--- src/rtl/lsu_mem_master.sv ---
// rtl/lsu_mem_master.sv - load/store initiator with RMW for sub-word stores and load extension
// Optional misalignment faulting is compiled in with LSU_ALIGN_CHECK_EN.
module lsu_mem_master #(
  parameter int MEM_LAT = 1,
  parameter int ADDR_W  = 32
) (
  input  logic              clk,
  input  logic              rst,
  input  logic              req_valid,
  output logic              req_ready,
  input  logic              req_we,
  input  logic [1:0]        req_len,
  input  logic              req_signed,
  input  logic [ADDR_W-1:0] req_addr,
  input  logic [31:0]       req_wdata,
  output logic              resp_valid,
  output logic [31:0]       resp_rdata,
  output logic              resp_fault,
  output logic              mem_we,
  output logic [1:0]        mem_len,
  output logic [ADDR_W-1:0] mem_addr,
  output logic [31:0]       mem_wdata,
  input  logic [31:0]       mem_rdata
);

  localparam logic [1:0] LEN_BYTE = 2'b00;
  localparam logic [1:0] LEN_HALF = 2'b01;
  localparam logic [1:0] LEN_WORD = 2'b10;
  localparam int CNT_W = (MEM_LAT > 1) ? $clog2(MEM_LAT) : 1;

  typedef enum logic [1:0] {IDLE, READ, WRITE, RESP} state_t;

  state_t              state, state_nxt, first_st;
  logic                accept;
  logic [1:0]          len_in;
  logic                fault_in;
  logic                we_q, sgn_q, fault_q;
  logic [1:0]          len_q;
  logic [ADDR_W-1:0]   addr_q;
  logic [31:0]         wdata_q;
  logic [31:8]         cap_q;
  logic [CNT_W-1:0]    cnt;
  logic [31:0]         load_fmt;

  assign req_ready  = (state == IDLE) || (state == RESP);
  assign accept     = req_valid && req_ready;
  assign resp_valid = (state == RESP);
  assign resp_fault = resp_valid && fault_q;

  // The reserved length encoding behaves as a word access unless it faults.
  assign len_in = (req_len == 2'b11) ? LEN_WORD : req_len;

`ifdef LSU_ALIGN_CHECK_EN
  assign fault_in = (req_len == 2'b11) ||
                    ((req_len == LEN_HALF) && req_addr[0]) ||
                    ((req_len == LEN_WORD) && (req_addr[1:0] != 2'b00));
`else
  assign fault_in = 1'b0;
`endif

  always_comb begin
    first_st = READ;
    if (fault_in)
      first_st = RESP;
    else if (req_we && (len_in == LEN_WORD))
      first_st = WRITE;
  end

  always_ff @(posedge clk or negedge rst) begin
    if (!rst) state <= IDLE;
    else      state <= state_nxt;
  end

  always_comb begin
    state_nxt = state;
    case (state)
      IDLE:    if (accept) state_nxt = first_st;
      READ:    if (cnt == '0) state_nxt = we_q ? WRITE : RESP;
      WRITE:   state_nxt = RESP;
      RESP:    state_nxt = accept ? first_st : IDLE;
      default: state_nxt = IDLE;
    endcase
  end

  always_comb begin
    load_fmt = mem_rdata;
    case (len_q)
      LEN_BYTE: load_fmt = {{24{sgn_q & mem_rdata[7]}}, mem_rdata[7:0]};
      LEN_HALF: load_fmt = {{16{sgn_q & mem_rdata[15]}}, mem_rdata[15:0]};
      default:  load_fmt = mem_rdata;
    endcase
  end

  // The final READ edge either completes a load or captures the word an RMW merges into.
  always_ff @(posedge clk or negedge rst) begin
    if (!rst) begin
      we_q       <= 1'b0;
      sgn_q      <= 1'b0;
      fault_q    <= 1'b0;
      len_q      <= 2'b00;
      addr_q     <= '0;
      wdata_q    <= '0;
      cap_q      <= '0;
      cnt        <= '0;
      resp_rdata <= '0;
    end else if (accept) begin
      we_q    <= req_we;
      sgn_q   <= req_signed;
      fault_q <= fault_in;
      len_q   <= len_in;
      addr_q  <= req_addr;
      wdata_q <= req_wdata;
      cnt     <= CNT_W'(MEM_LAT - 1);
    end else if (state == READ) begin
      if (cnt != '0)
        cnt <= cnt - CNT_W'(1);
      else if (we_q)
        cap_q <= mem_rdata[31:8];
      else
        resp_rdata <= load_fmt;
    end
  end

  always_comb begin
    mem_we    = 1'b0;
    mem_len   = 2'b00;
    mem_addr  = '0;
    mem_wdata = '0;
    case (state)
      READ: begin
        mem_addr = addr_q;
        mem_len  = we_q ? LEN_WORD : len_q;
      end
      WRITE: begin
        mem_we   = 1'b1;
        mem_len  = LEN_WORD;
        mem_addr = addr_q;
        case (len_q)
          LEN_BYTE: mem_wdata = {cap_q[31:8], wdata_q[7:0]};
          LEN_HALF: mem_wdata = {cap_q[31:16], wdata_q[15:0]};
          default:  mem_wdata = wdata_q;
        endcase
      end
      default: ;
    endcase
  end

endmodule

--- config.mk ---
export PLATFORM = asap7
export DESIGN_NAME = lsu_mem_master
export DESIGN_NICKNAME = d
export VERILOG_FILES = /design/src/rtl/lsu_mem_master.sv
export SDC_FILE = /design/constraint.sdc
export NUM_CORES = 1
export LEC_CHECK = 0
export BUFFER_PORTS_ARGS = -buffer_cell BUFx2_ASAP7_75t_R
export CAP_MARGIN = 30
export CORE_MARGIN = 1.5
export CORE_UTILIZATION = 38
export CORNER = BC
export DETAILED_ROUTE_END_ITERATION = 10
export GPL_ROUTABILITY_DRIVEN = 0
export PLACE_DENSITY = 0.73
export SLEW_MARGIN = 20
export SYNTH_ARGS = -nofsm -noshare
export SYNTH_HDL_FRONTEND = slang
export SYNTH_SLANG_ARGS = --single-unit
--- constraint.sdc ---
# times in ps, capacitances in fF
create_clock -name clk -period 320 [get_ports clk]
set_clock_uncertainty 5 [all_clocks]
set_input_delay 96 -clock clk [delete_from_list [all_inputs] [get_ports clk]]
set_output_delay 96 -clock clk [all_outputs]
set_load 10 [all_outputs]
# Word level (Yosys, flattened, before mapping)
# Cells that the tools add are included.
# totals
out_inout_bits,102
elab_cells,50
regBits,127
inputBits,103
# classes
n_bitwise,5
eq_ne,8
n_reduce_logical,10
n_mux,17
n_addsub,1
# ops
cell,n
$pmux W32 S2,2
$mux W32,2
$mux W2,6
$eq A2 B2 Y1 const B,4
$pmux W2 S4,1
$reduce_and A4 Y1,2
$mux W1,5
$eq A2 B1 Y1 const B,2
$logic_not A2 Y1,2
$ne A2 B2 Y1 const B,2
$pmux W2 S2,1
$not A1 Y1,3
$and A1 B1 Y1,2
$logic_and A1 B1 Y1,2
$reduce_and A2 Y1,1
$reduce_bool A2 Y1,1
$reduce_or A2 Y1,1
$logic_or A1 B1 Y1,1
$sub A1 B1 Y1 const B,1

# Logic depth before layout (Yosys ltp)
# Gate-level depths: netlist of run 1.
# logic_depth
depth_word,7
mapped_depth,7

# Worst setup path after synthesis of run 1
# OpenSTA, ideal clock, no wires.
# synth_timing
kind,reg2out
startpoint,register state[1]
endpoint,output mem_wdata[23]
t_arrival_ps,192.4
stages_incl_launch_ff,7
slack_ps,26.6
t_required_ps,219.0
path_cell_list,DFFASRHQNx1 > BUFx3 > INVx1 > NAND2x1 > INVx2 > BUFx3 > OA211x2
# synth_via
elab_chain_len,2
# synth_rtl
item,line,rtl
"start, declared",33,"state_t state, state_nxt, first_st;"
"start signal, assigned",71,else state <= state_nxt;
$eq A2 B2 Y1,129,case (state)
$mux W32,129,
"end, declared",22,"output logic [31:0] mem_wdata,"
# No other way between the ends.

# Final worst setup path of run 1
# layout_timing
startpoint,register state[0]
endpoint,output mem_addr[13]
# layout_via
elab_chain_len,3
elab_cells_between_ends,4
classes_between,eq/ne (2); mux (1); reduce/logical (1)
# layout_rtl
item,line,rtl
$eq A2 B1 Y1 / $eq A2 B2 Y1 (equally long branches),129,
$reduce_or A2 Y1 (no line) (*),n/a,
$mux W32 (*),129,
"end, declared",21,"output logic [ADDR_W-1:0] mem_addr,"
# Every way passes the cells marked *; elsewhere a longest branch is shown, timed or not.

==> results of run 1 <==
-- area by class of cell --
type | count | area share, %
timing repair buffer | 227 | 16.2
sequential | 126 | 39.9
tap | 112 | 2.73
clock buffer | 23 | 3.80
timing repair inverter | 1 | 0.0730
clock inverter | 7 | 0.511
multi-input combinational | 359 | 28.9
inverter | 87 | 3.23
tie | 127 | 4.64
-- cells by family (layout without fill, tap and decap cells) --
family / after synthesis / in the layout
other: 2 / 127
AND/OR/NAND/NOR: 181 / 181
AO/OA/AOI/OAI: 177 / 177
XOR/XNOR: 1 / 1
flip-flops: 126 / 126
buffers and inverters: 130 / 345
-- worst max-delay path, cell delays in order (launching register included) --
cell,delay (ps)
DFFASRHQNx1,54
XNOR2x2,38
BUFx4f,25
NOR2x1,11
BUFx3,22
-- synthesized netlist by cell type --
master	number	area, sq um
DFFASRHQNx1	126	47.8
INVx2	1	0.0583
TIEHIx1	1	0.0437
OA22x2	1	0.146
OA21x2	40	4.08
NAND2x1	53	4.64
INVx1	86	3.76
BUFx3	9	0.787
OR4x1	1	0.102
XNOR2x2	1	0.160
OAI21x1	1	0.117
BUFx6f	5	0.729
AND2x2	13	1.14
BUFx12f	1	0.262
OA211x2	32	3.73
AO21x1	79	6.91
OR3x1	2	0.175
AOI21x1	8	0.933
BUFx2	28	2.04
AND3x1	2	0.175
AOI22x1	16	2.33
NOR2x1	110	9.62
TIELOx1	1	0.0437
-- what timing repair did --
| item | 4_1_cts | 5_1_grt |
|---|---|---|
| setup endpoints to repair | 56 | 61 |
| hold buffers | 0 | 0 |
| cloned | 1 | 2 |
| setup buffers | 5 | 4 |
| pin swaps | 1 | 0 |
| resized for setup | 33 | 66 |
-- metal layers --
metal / global-route usage [%] / up-vias / share of wire, %
M5: 4.25 / 4 / 8.4
M6: 0 / 0 / 0
M3: 13.3 / 419 / 43
M1: - / 2491 / -
M2: 17.1 / 3637 / 38
M7: 0 / - / 0
M4: 3.87 / 127 / 11
-- worst max-delay path by stage --
stage,slack (ps),end,cells past startpoint,from
2_1_floorplan,27,mem_wdata[23],6,state[1]
3_3_place_gp,38,mem_wdata[13],5,state[1]
3_5_place_dp,33,mem_wdata[9],5,state[1]
4_1_cts,-0.9,mem_wdata[16],5,state[1]
5_1_grt,-5,mem_addr[15],4,state[0]
6_report,3,mem_addr[13],4,state[0]
-- state kept, by name, summed over array words and instances (netlist names) --
name	cells
addr_q	32
resp_rdata	32
wdata_q	32
cap_q	24
len_q	2
state	2
sgn_q	1
we_q	1
-- placed cells by master (no fill, tap or decap), types with 5 or more instances in the layout --
cell type / n
BUFx2: 146
DFFASRHQNx1: 126
TIEHIx1: 126
NOR2x1: 110
INVx1: 85
AO21x1: 79
BUFx3: 56
NAND2x1: 48
OA21x2: 40
OA211x2: 32
AOI22x1: 16
BUFx10: 16
BUFx4f: 12
AND2x2: 11
BUFx6f: 11
AOI21x1: 8
NAND2x2: 5
INVx4: 5
BUFx12: 5
-- stage by stage --
step | TNS [ps] | hold slack, ps | std cells | cell area, sq um | setup slack [ps]
floorplan | 0 | 32.2 | 742 | 95.2 | 26.6
finish | 0 | 33.5 | 1069 | 120 | 3.27
detailed placement | 0 | 33.8 | 1027 | 111 | 32.8
global placement | 0 | 33.2 | 1027 | 111 | 37.7
CTS | -5.51 | 34.0 | 1063 | 118 | -0.898
global route | -73.8 | 34.8 | 1069 | 120 | -5.18
-- report_power, final --
part | switching (mW) | total [mW] | leakage, nW | internal [mW]
clock | 0.259 | 0.668 | 4.77 | 0.409
combinational | 1.79 | 2.85 | 38.8 | 1.06
sequential | 0.261 | 1.32 | 14.8 | 1.05
==> results_dict.tcl, run 1 <==
set metrics [dict create \
    hold_depth 1 \
    grt_usage_pct 7.70 \
    start_util_pct 38.7 \
    rr_endpoint "addr_q[3]" \
    p_leak_nw 58.4 \
    nets 1049 \
    slew_violations 0 \
    power_mw 4.84 \
    ys_seq_area_share_pct 53.2 \
    n_fill_cell 1229 \
    wl_per_cell_um 2.08 \
    holdPathEnd "resp_rdata[16]" \
    critPathRequiredTime_ps 219 \
    clkTransAtPathRegs_ps 11 \
    multi_input_area_sq_um 34.7 \
    ioPinCount 205 \
    route.m3.wl_um 957 \
    die_h_um 18.4 \
    cap_violations 0 \
    wl_m2_um 839 \
    max_freq_mhz 3160 \
    rsz0062_at_grt "yes" \
    synth-xor-area-share_pct 0.179 \
    vias 6678 \
    htree_levels 4 \
    clk_path_buf_depth 2 \
    syn_area_sq_um 89.8 \
    crit_arrival_ps 216 \
    m4_length_um 240 \
    area_growth_syn_to_layout_pct 33.4 \
    hpwl_mm 1.61 \
    synth-simple-area-share_pct 17.7 \
    crit_path_start_kind "flop" \
    grt_pass1_vias 6101 \
    min_from "resp_rdata[16]" \
    hold_class "reg -> reg" \
    die_area_sq_um 337 \
    cts.root.buffer_cell "BUFx4" \
    ys_types 23 \
    synth.avg_cell_area_sq_um 0.145 \
    ys_seq_elements 126 \
    drive_gt1_share_pct 36.8 \
    min_period_ps 317 \
    cts.sinks 126 \
    grt_pass1_wl_mm 3.32 \
    post-route-period-util_pct 99.0 \
    cts-buffers-inserted 17 \
    slew_headroom_pct 56.4 \
    io_buffers 203 \
    syn_inst 617 \
    critical_path_class "reg -> out" \
    insertion_delay_ps 60 \
    synthAdderAreaFrac_pct 0 \
    critPathCaptureType "primary output" \
    crit_fanout 12 \
    routed_wl_mm 2.23 \
    drcViolationCount 0 \
    r2r_setup_slack_ps 71 \
    ir_drop_mv 11.2 \
    status "finished clean" \
    vias_per_cell 6.25 \
    setup-violations-final 0 \
    drt_first_pass_iters 4 \
    hold_violations 0 \
    cts_tree "done" \
    rows 56 \
    r2r-start "state[0]" \
    cellPowerDensity_nw_per_um2 40400 \
    diodes 0 \
    coreArea_sq_um 232 \
    synth_compound_area_share_pct 20.3 \
    synth_comb_area_leader "compound AO/OA/AOI/OAI gates" \
    dieWidth_um 18.4 \
    drt_iter0_markers 197 \
    ant_nets 0 \
    reg2reg_depth 6 \
    grt_overflow 0 \
    utilization_pct 51.7 \
    worstMarginPinSlew_ps 139 \
    area.sequential_sq_um 47.8 \
    ys.warnings.count 1 \
    grt_max_degree 67 \
]
Note: power is estimated with default switching activity, not from simulation.
==> run 2, diff against run 1 <==
==> constraint.sdc (replaced) <==
# times in ps, capacitances in fF
create_clock -name clk -period 320 [get_ports clk]
set_clock_uncertainty 5 [all_clocks]
set_input_delay 96 -clock clk [delete_from_list [all_inputs] [get_ports clk]]
set_output_delay 96 -clock clk [all_outputs]
set_load 1 [all_outputs]
==> run 2 against run 1 <==
  * The run now ends with negative setup slack unresolved
  * Count of clock-buffer cells in the layout down 2
  * Sequential share of layout area up 0.76 points
  * Via count down 2.4%
  * Flip-flop and latch count unchanged
  * Combinational power down 36%
  * Sequential power about the same
  * Critical path type unchanged
  * Critical endpoint is now mem_wdata[26]
  * Largest power group unchanged
==> results_dict.tcl, run 2 (synthesized netlist as in run 1, its figures left out) <==
set metrics [dict create \
    largestRegisters "addr_q: 32 flops, resp_rdata: 32 flops, wdata_q: 32 flops" \
    min_period_ps 321 \
    wl_per_cell_um 2.01 \
    status "finished with violations" \
    utilization_pct 50.7 \
    drt_iter0_markers 181 \
    post-route-period-util_pct 100 \
    slew_violations 0 \
    cts.root.buffer_cell "BUFx4" \
    grt_overflow 0 \
    area_growth_syn_to_layout_pct 30.9 \
    rows 56 \
    crit_start "len_q[1]" \
    r2r-start "state[0]" \
    setup-violations-final 6 \
    grt_max_degree 55 \
    slowest_delay_ps 47 \
    critical_path_class "reg -> out" \
    ant_nets 0 \
    hpwl_mm 1.62 \
    min_from "resp_rdata[23]" \
    diodes 0 \
    cts_tree "done" \
    n_fill_cell 1248 \
    vias 6515 \
    holdWs_ps 33.6 \
    grt_pass1_wl_mm 3.26 \
    crit_arrival_ps 220 \
    max_freq_mhz 3110 \
    area.sequential_sq_um 47.8 \
    die_area_sq_um 337 \
    insertion_delay_ps 61 \
    drt_first_pass_iters 3 \
    cap_violations 0 \
    die_h_um 18.4 \
    slew_headroom_pct 52.6 \
    cts-buffers-inserted 17 \
    drcViolationCount 0 \
    worstMarginPinSlew_ps 152 \
    crit_fanout 52 \
    rsz0062_at_grt "no" \
    coreArea_sq_um 232 \
    setup_ws_ps -1.32 \
    ir_drop_mv 9.32 \
    final_cell_mix "BUFx2 (203), DFFASRHQNx1 (126), TIEHIx1 (126)" \
    crit_path_start_kind "flop" \
    instances_no_fill 1070 \
    power_mw 3.80 \
    htree_levels 4 \
    hold_violations 0 \
    final_area_sq_um 118 \
    vias_per_cell 6.09 \
    critPathRequiredTime_ps 219 \
    cts.sinks 126 \
    p_leak_nw 55.3 \
    ioPinCount 205 \
    critPathCaptureType "primary output" \
    nets 1048 \
    dp.cells 1032 \
    violations "negative setup slack" \
    grt_usage_pct 7.50 \
    cellPowerDensity_nw_per_um2 32300 \
    drive_gt1_share_pct 36.8 \
    clk_path_buf_depth 2 \
    layout_commonest_cell "BUFx2" \
    cts.hold.buffers_added 0 \
    place_area_sq_um 112 \
    multi_input_area_sq_um 34.7 \
    crit_chain "BUFx6f -> NAND2x1 -> OA211x2 -> BUFx2" \
    io_buffers 203 \
    dieWidth_um 18.4 \
    clkTransAtPathRegs_ps 11 \
    routed_wl_mm 2.15 \
    grt_pass1_vias 5942 \
    start_util_pct 38.7 \
    hold_class "reg -> reg" \
    critPathSlowestCell "DFFASRHQNx1" \
]
-- run 2: cell count changes in the layout (fill, tap and decap cells not counted), sizes merged --
cell	before	now
INV	95	99
BUF	250	247
-- run 2: worst max-delay path: cells and delay by family, from the launching register on --
kind / cells / cell delay [ps]
flops: 1 / 47
buf+inv: 2 / 41
simple gates: 1 / 24
compound gates: 1 / 21
-- run 2: per-layer routing --
| metal | global-route usage [%] | vias to the layer above | wire, um |
|---|---|---|---|
| M1 | - | 2491 | - |
| M5 | 3.90 | 2 | 169 |
| M7 | 0 | - | 0 |
| M2 | 16.9 | 3504 | 815 |
| M6 | 0 | 0 | 0 |
| M4 | 3.90 | 132 | 234 |
| M3 | 12.8 | 386 | 929 |
-- run 2: cell type report --
cell class	instances	area share [%]
Inverter	87	3.29
Timing Repair inverter	1	0.0620
Clock buffer	21	3.47
Timing Repair Buffer	226	14.7
Tie cell	127	4.73
Sequential cell	126	40.6
Tap cell	112	2.78
Clock inverter	11	0.819
Multi-Input combinational cell	359	29.5
-- run 2: report_power, final --
group / switching (mW) / internal (mW)
Sequential: 0.265 / 1.06
Clock: 0.269 / 0.375
Combinational: 0.917 / 0.915
-- run 2: final timing paths --
check	cells past startpoint	end	slack [ps]
max in group asynchronous	2	addr_q[14]	180
max reg2reg	6	wdata_q[25]	84
max	4	mem_wdata[26]	-1
min reg2reg	1	resp_rdata[23]	34
min	1	resp_rdata[23]	34
min in group asynchronous	1	resp_rdata[14]	39
-- run 2: what timing repair did --
action,in CTS,in global routing
setup buffers,3,2
resized for setup,2,8
setup endpoints to repair,50,24
gates cloned,0,1
pin swaps,1,0
-- run 2: through the flow --
step | worst slack, ps | TNS, ps
6_report | -1.32 | -3.92
5_1_grt | 0.577 | 0
4_1_cts | 0.250 | 0
3_5_place_dp | 44.9 | 0
3_3_place_gp | 49.9 | 0
2_1_floorplan | 48.8 | 0
==> run 3, diff against run 2 <==
--- a/config.mk
+++ b/config.mk
@@ -13,6 +13,7 @@
 export DETAILED_ROUTE_END_ITERATION = 10
 export GPL_ROUTABILITY_DRIVEN = 0
 export PLACE_DENSITY = 0.73
+export SETUP_SLACK_MARGIN = 2.0
 export SLEW_MARGIN = 20
 export SYNTH_ARGS = -nofsm -noshare
 export SYNTH_HDL_FRONTEND = slang
==> run 3 against run 2 <==
  * The run still ends with negative setup slack unresolved
  * Wire length is the same
  * Final area about the same
  * Combinational power about the same
  * Register-to-register slack better by 2 ps
  * Global-route usage up 0.070 points
  * Die area did not move
  * Sequential share of layout area barely moved
  * Clock power barely moved
  * Non-clock buffer count decreased by 1
  * Sequential power barely moved
  * Largest power group unchanged
==> results_dict.tcl, run 3 (synthesized netlist as in run 1, its figures left out) <==
set metrics [dict create \
    final_cell_mix "BUFx2 (203), DFFASRHQNx1 (126), TIEHIx1 (126)" \
    cts-buffers-inserted 17 \
    r2r-start "state[0]" \
    vias_per_cell 6.07 \
    grt_overflow 0 \
    drive_gt1_share_pct 36.8 \
    cts_tree "done" \
    critPathCaptureType "primary output" \
    p_leak_nw 55.3 \
    ir_drop_mv 8.62 \
    m4_length_um 236 \
    post-route-period-util_pct 100 \
    drt_first_pass_iters 4 \
    slew_violations 0 \
    insertion_delay_ps 61 \
    rows 56 \
    r2r_setup_slack_ps 86 \
    hold_class "reg -> reg" \
    grt_usage_pct 7.57 \
    grt_pass1_wl_mm 3.28 \
    n_fill_cell 1247 \
    clkTransAtPathRegs_ps 11 \
    cts.root.buffer_cell "BUFx4" \
    cellPowerDensity_nw_per_um2 32300 \
    fin_tns_setup_ps -3.63 \
    io_buffers 203 \
    dieWidth_um 18.4 \
    hold_depth 1 \
    worstMarginPinSlew_ps 146 \
    die_area_sq_um 337 \
    pre_cts_slack_ps 44.9 \
    critPathBufInv 2 \
    status "finished with violations" \
    start_util_pct 38.7 \
    crit_path_start_kind "flop" \
    holdPathEnd "resp_rdata[23]" \
    hpwl_mm 1.62 \
    area_growth_syn_to_layout_pct 31.0 \
    setup_ws_ps -1.46 \
    critPathTopFamily "flip-flops" \
    grt_max_degree 55 \
    cap_violations 0 \
    drt_iter0_markers 172 \
    grt_pass1_vias 5972 \
    crit_chain "BUFx10 -> NAND2x1 -> OA211x2 -> BUFx2" \
    nets 1047 \
    largestRegisters "addr_q: 32 flops, resp_rdata: 32 flops, wdata_q: 32 flops" \
    coreArea_sq_um 232 \
    ant_nets 0 \
    setup-violations-final 5 \
    slew_headroom_pct 54.5 \
    crit_fanout 52 \
    crit_arrival_ps 220 \
    min_period_ps 321 \
    clk_path_buf_depth 2 \
    wl_per_cell_um 2.01 \
    rr_endpoint "wdata_q[25]" \
    vias 6487 \
    layout_commonest_cell "BUFx2" \
    reg2reg_depth 7 \
    min_from "resp_rdata[23]" \
    critPathRequiredTime_ps 219 \
    critical_path_class "reg -> out" \
    max_freq_mhz 3110 \
    critPathSlowestCell "DFFASRHQNx1" \
    routed_wl_mm 2.15 \
    hold_violations 0 \
    violations "negative setup slack" \
    rsz0062_at_grt "no" \
    die_h_um 18.4 \
    cts.sinks 126 \
    diodes 0 \
    slowest_delay_ps 47 \
    htree_levels 4 \
    route.m3.wl_um 925 \
    wl_m2_um 816 \
    drcViolationCount 0 \
    ioPinCount 205 \
]
## run 3: report_power, final
group	switching (mW)	internal, mW	total, mW	leakage, nW
registers	0.261	1.05	1.32	14.8
logic	0.919	0.917	1.84	35.9
clock network	0.270	0.375	0.645	4.58
total	1.45	2.35	3.80	55.3
## run 3: worst max path at each step
stage	start	cells after the start	to	slack [ps]
after floorplan	state[1]	6	mem_wdata[14]	49
after global placement	state[1]	5	mem_wdata[10]	50
after detailed placement	state[1]	5	mem_wdata[9]	45
after CTS	state[1]	5	mem_wdata[31]	6
after global routing	len_q[1]	4	mem_wdata[26]	4
final	len_q[1]	4	mem_wdata[26]	-1
## run 3: final cells by class
cell class	count	area (sq um)	area share, %
Clock buffer	21	4.08	3.47
Clock inverter	11	0.962	0.819
Inverter	87	3.85	3.27
Multi-Input combinational cell	359	34.7	29.5
Sequential cell	126	47.8	40.6
Tap cell	112	3.27	2.78
Tie cell	127	5.55	4.73
Timing Repair Buffer	225	17.3	14.7
Timing Repair inverter	1	0.0729	0.0620
## run 3: layer usage
metal | track usage [%] | vias to the layer above | part of all wire, %
M4 | 3.95 | 136 | 11
M2 | 16.9 | 3484 | 38
M7 | 0 | - | 0
M5 | 3.90 | 2 | 7.9
M3 | 13.1 | 376 | 43
M1 | - | 2489 | -
M6 | 0 | 0 | 0
## run 3: what timing repair did
action,4_1_cts,5_1_grt
gates cloned,1,0
resized for setup,5,7
hold buffers,0,0
setup buffers,3,1
pin swaps,1,0
endpoints found under the setup margin,50,35
## run 3: through the flow
stage | hold slack, ps | instance area (sq um) | power, mW | cells | utilization (%)
2_1_floorplan | 32.2 | 95.2 | 2.70 | 742 | -
3_3_place_gp | 33.3 | 112 | 3.11 | 1032 | 48.1
3_5_place_dp | 33.6 | 112 | 3.12 | 1032 | 48.1
4_1_cts | 33.8 | 117 | 3.80 | 1068 | 50.5
5_1_grt | 34.4 | 118 | 3.94 | 1069 | 50.7
6_report | 33.6 | 118 | 3.80 | 1069 | 50.7
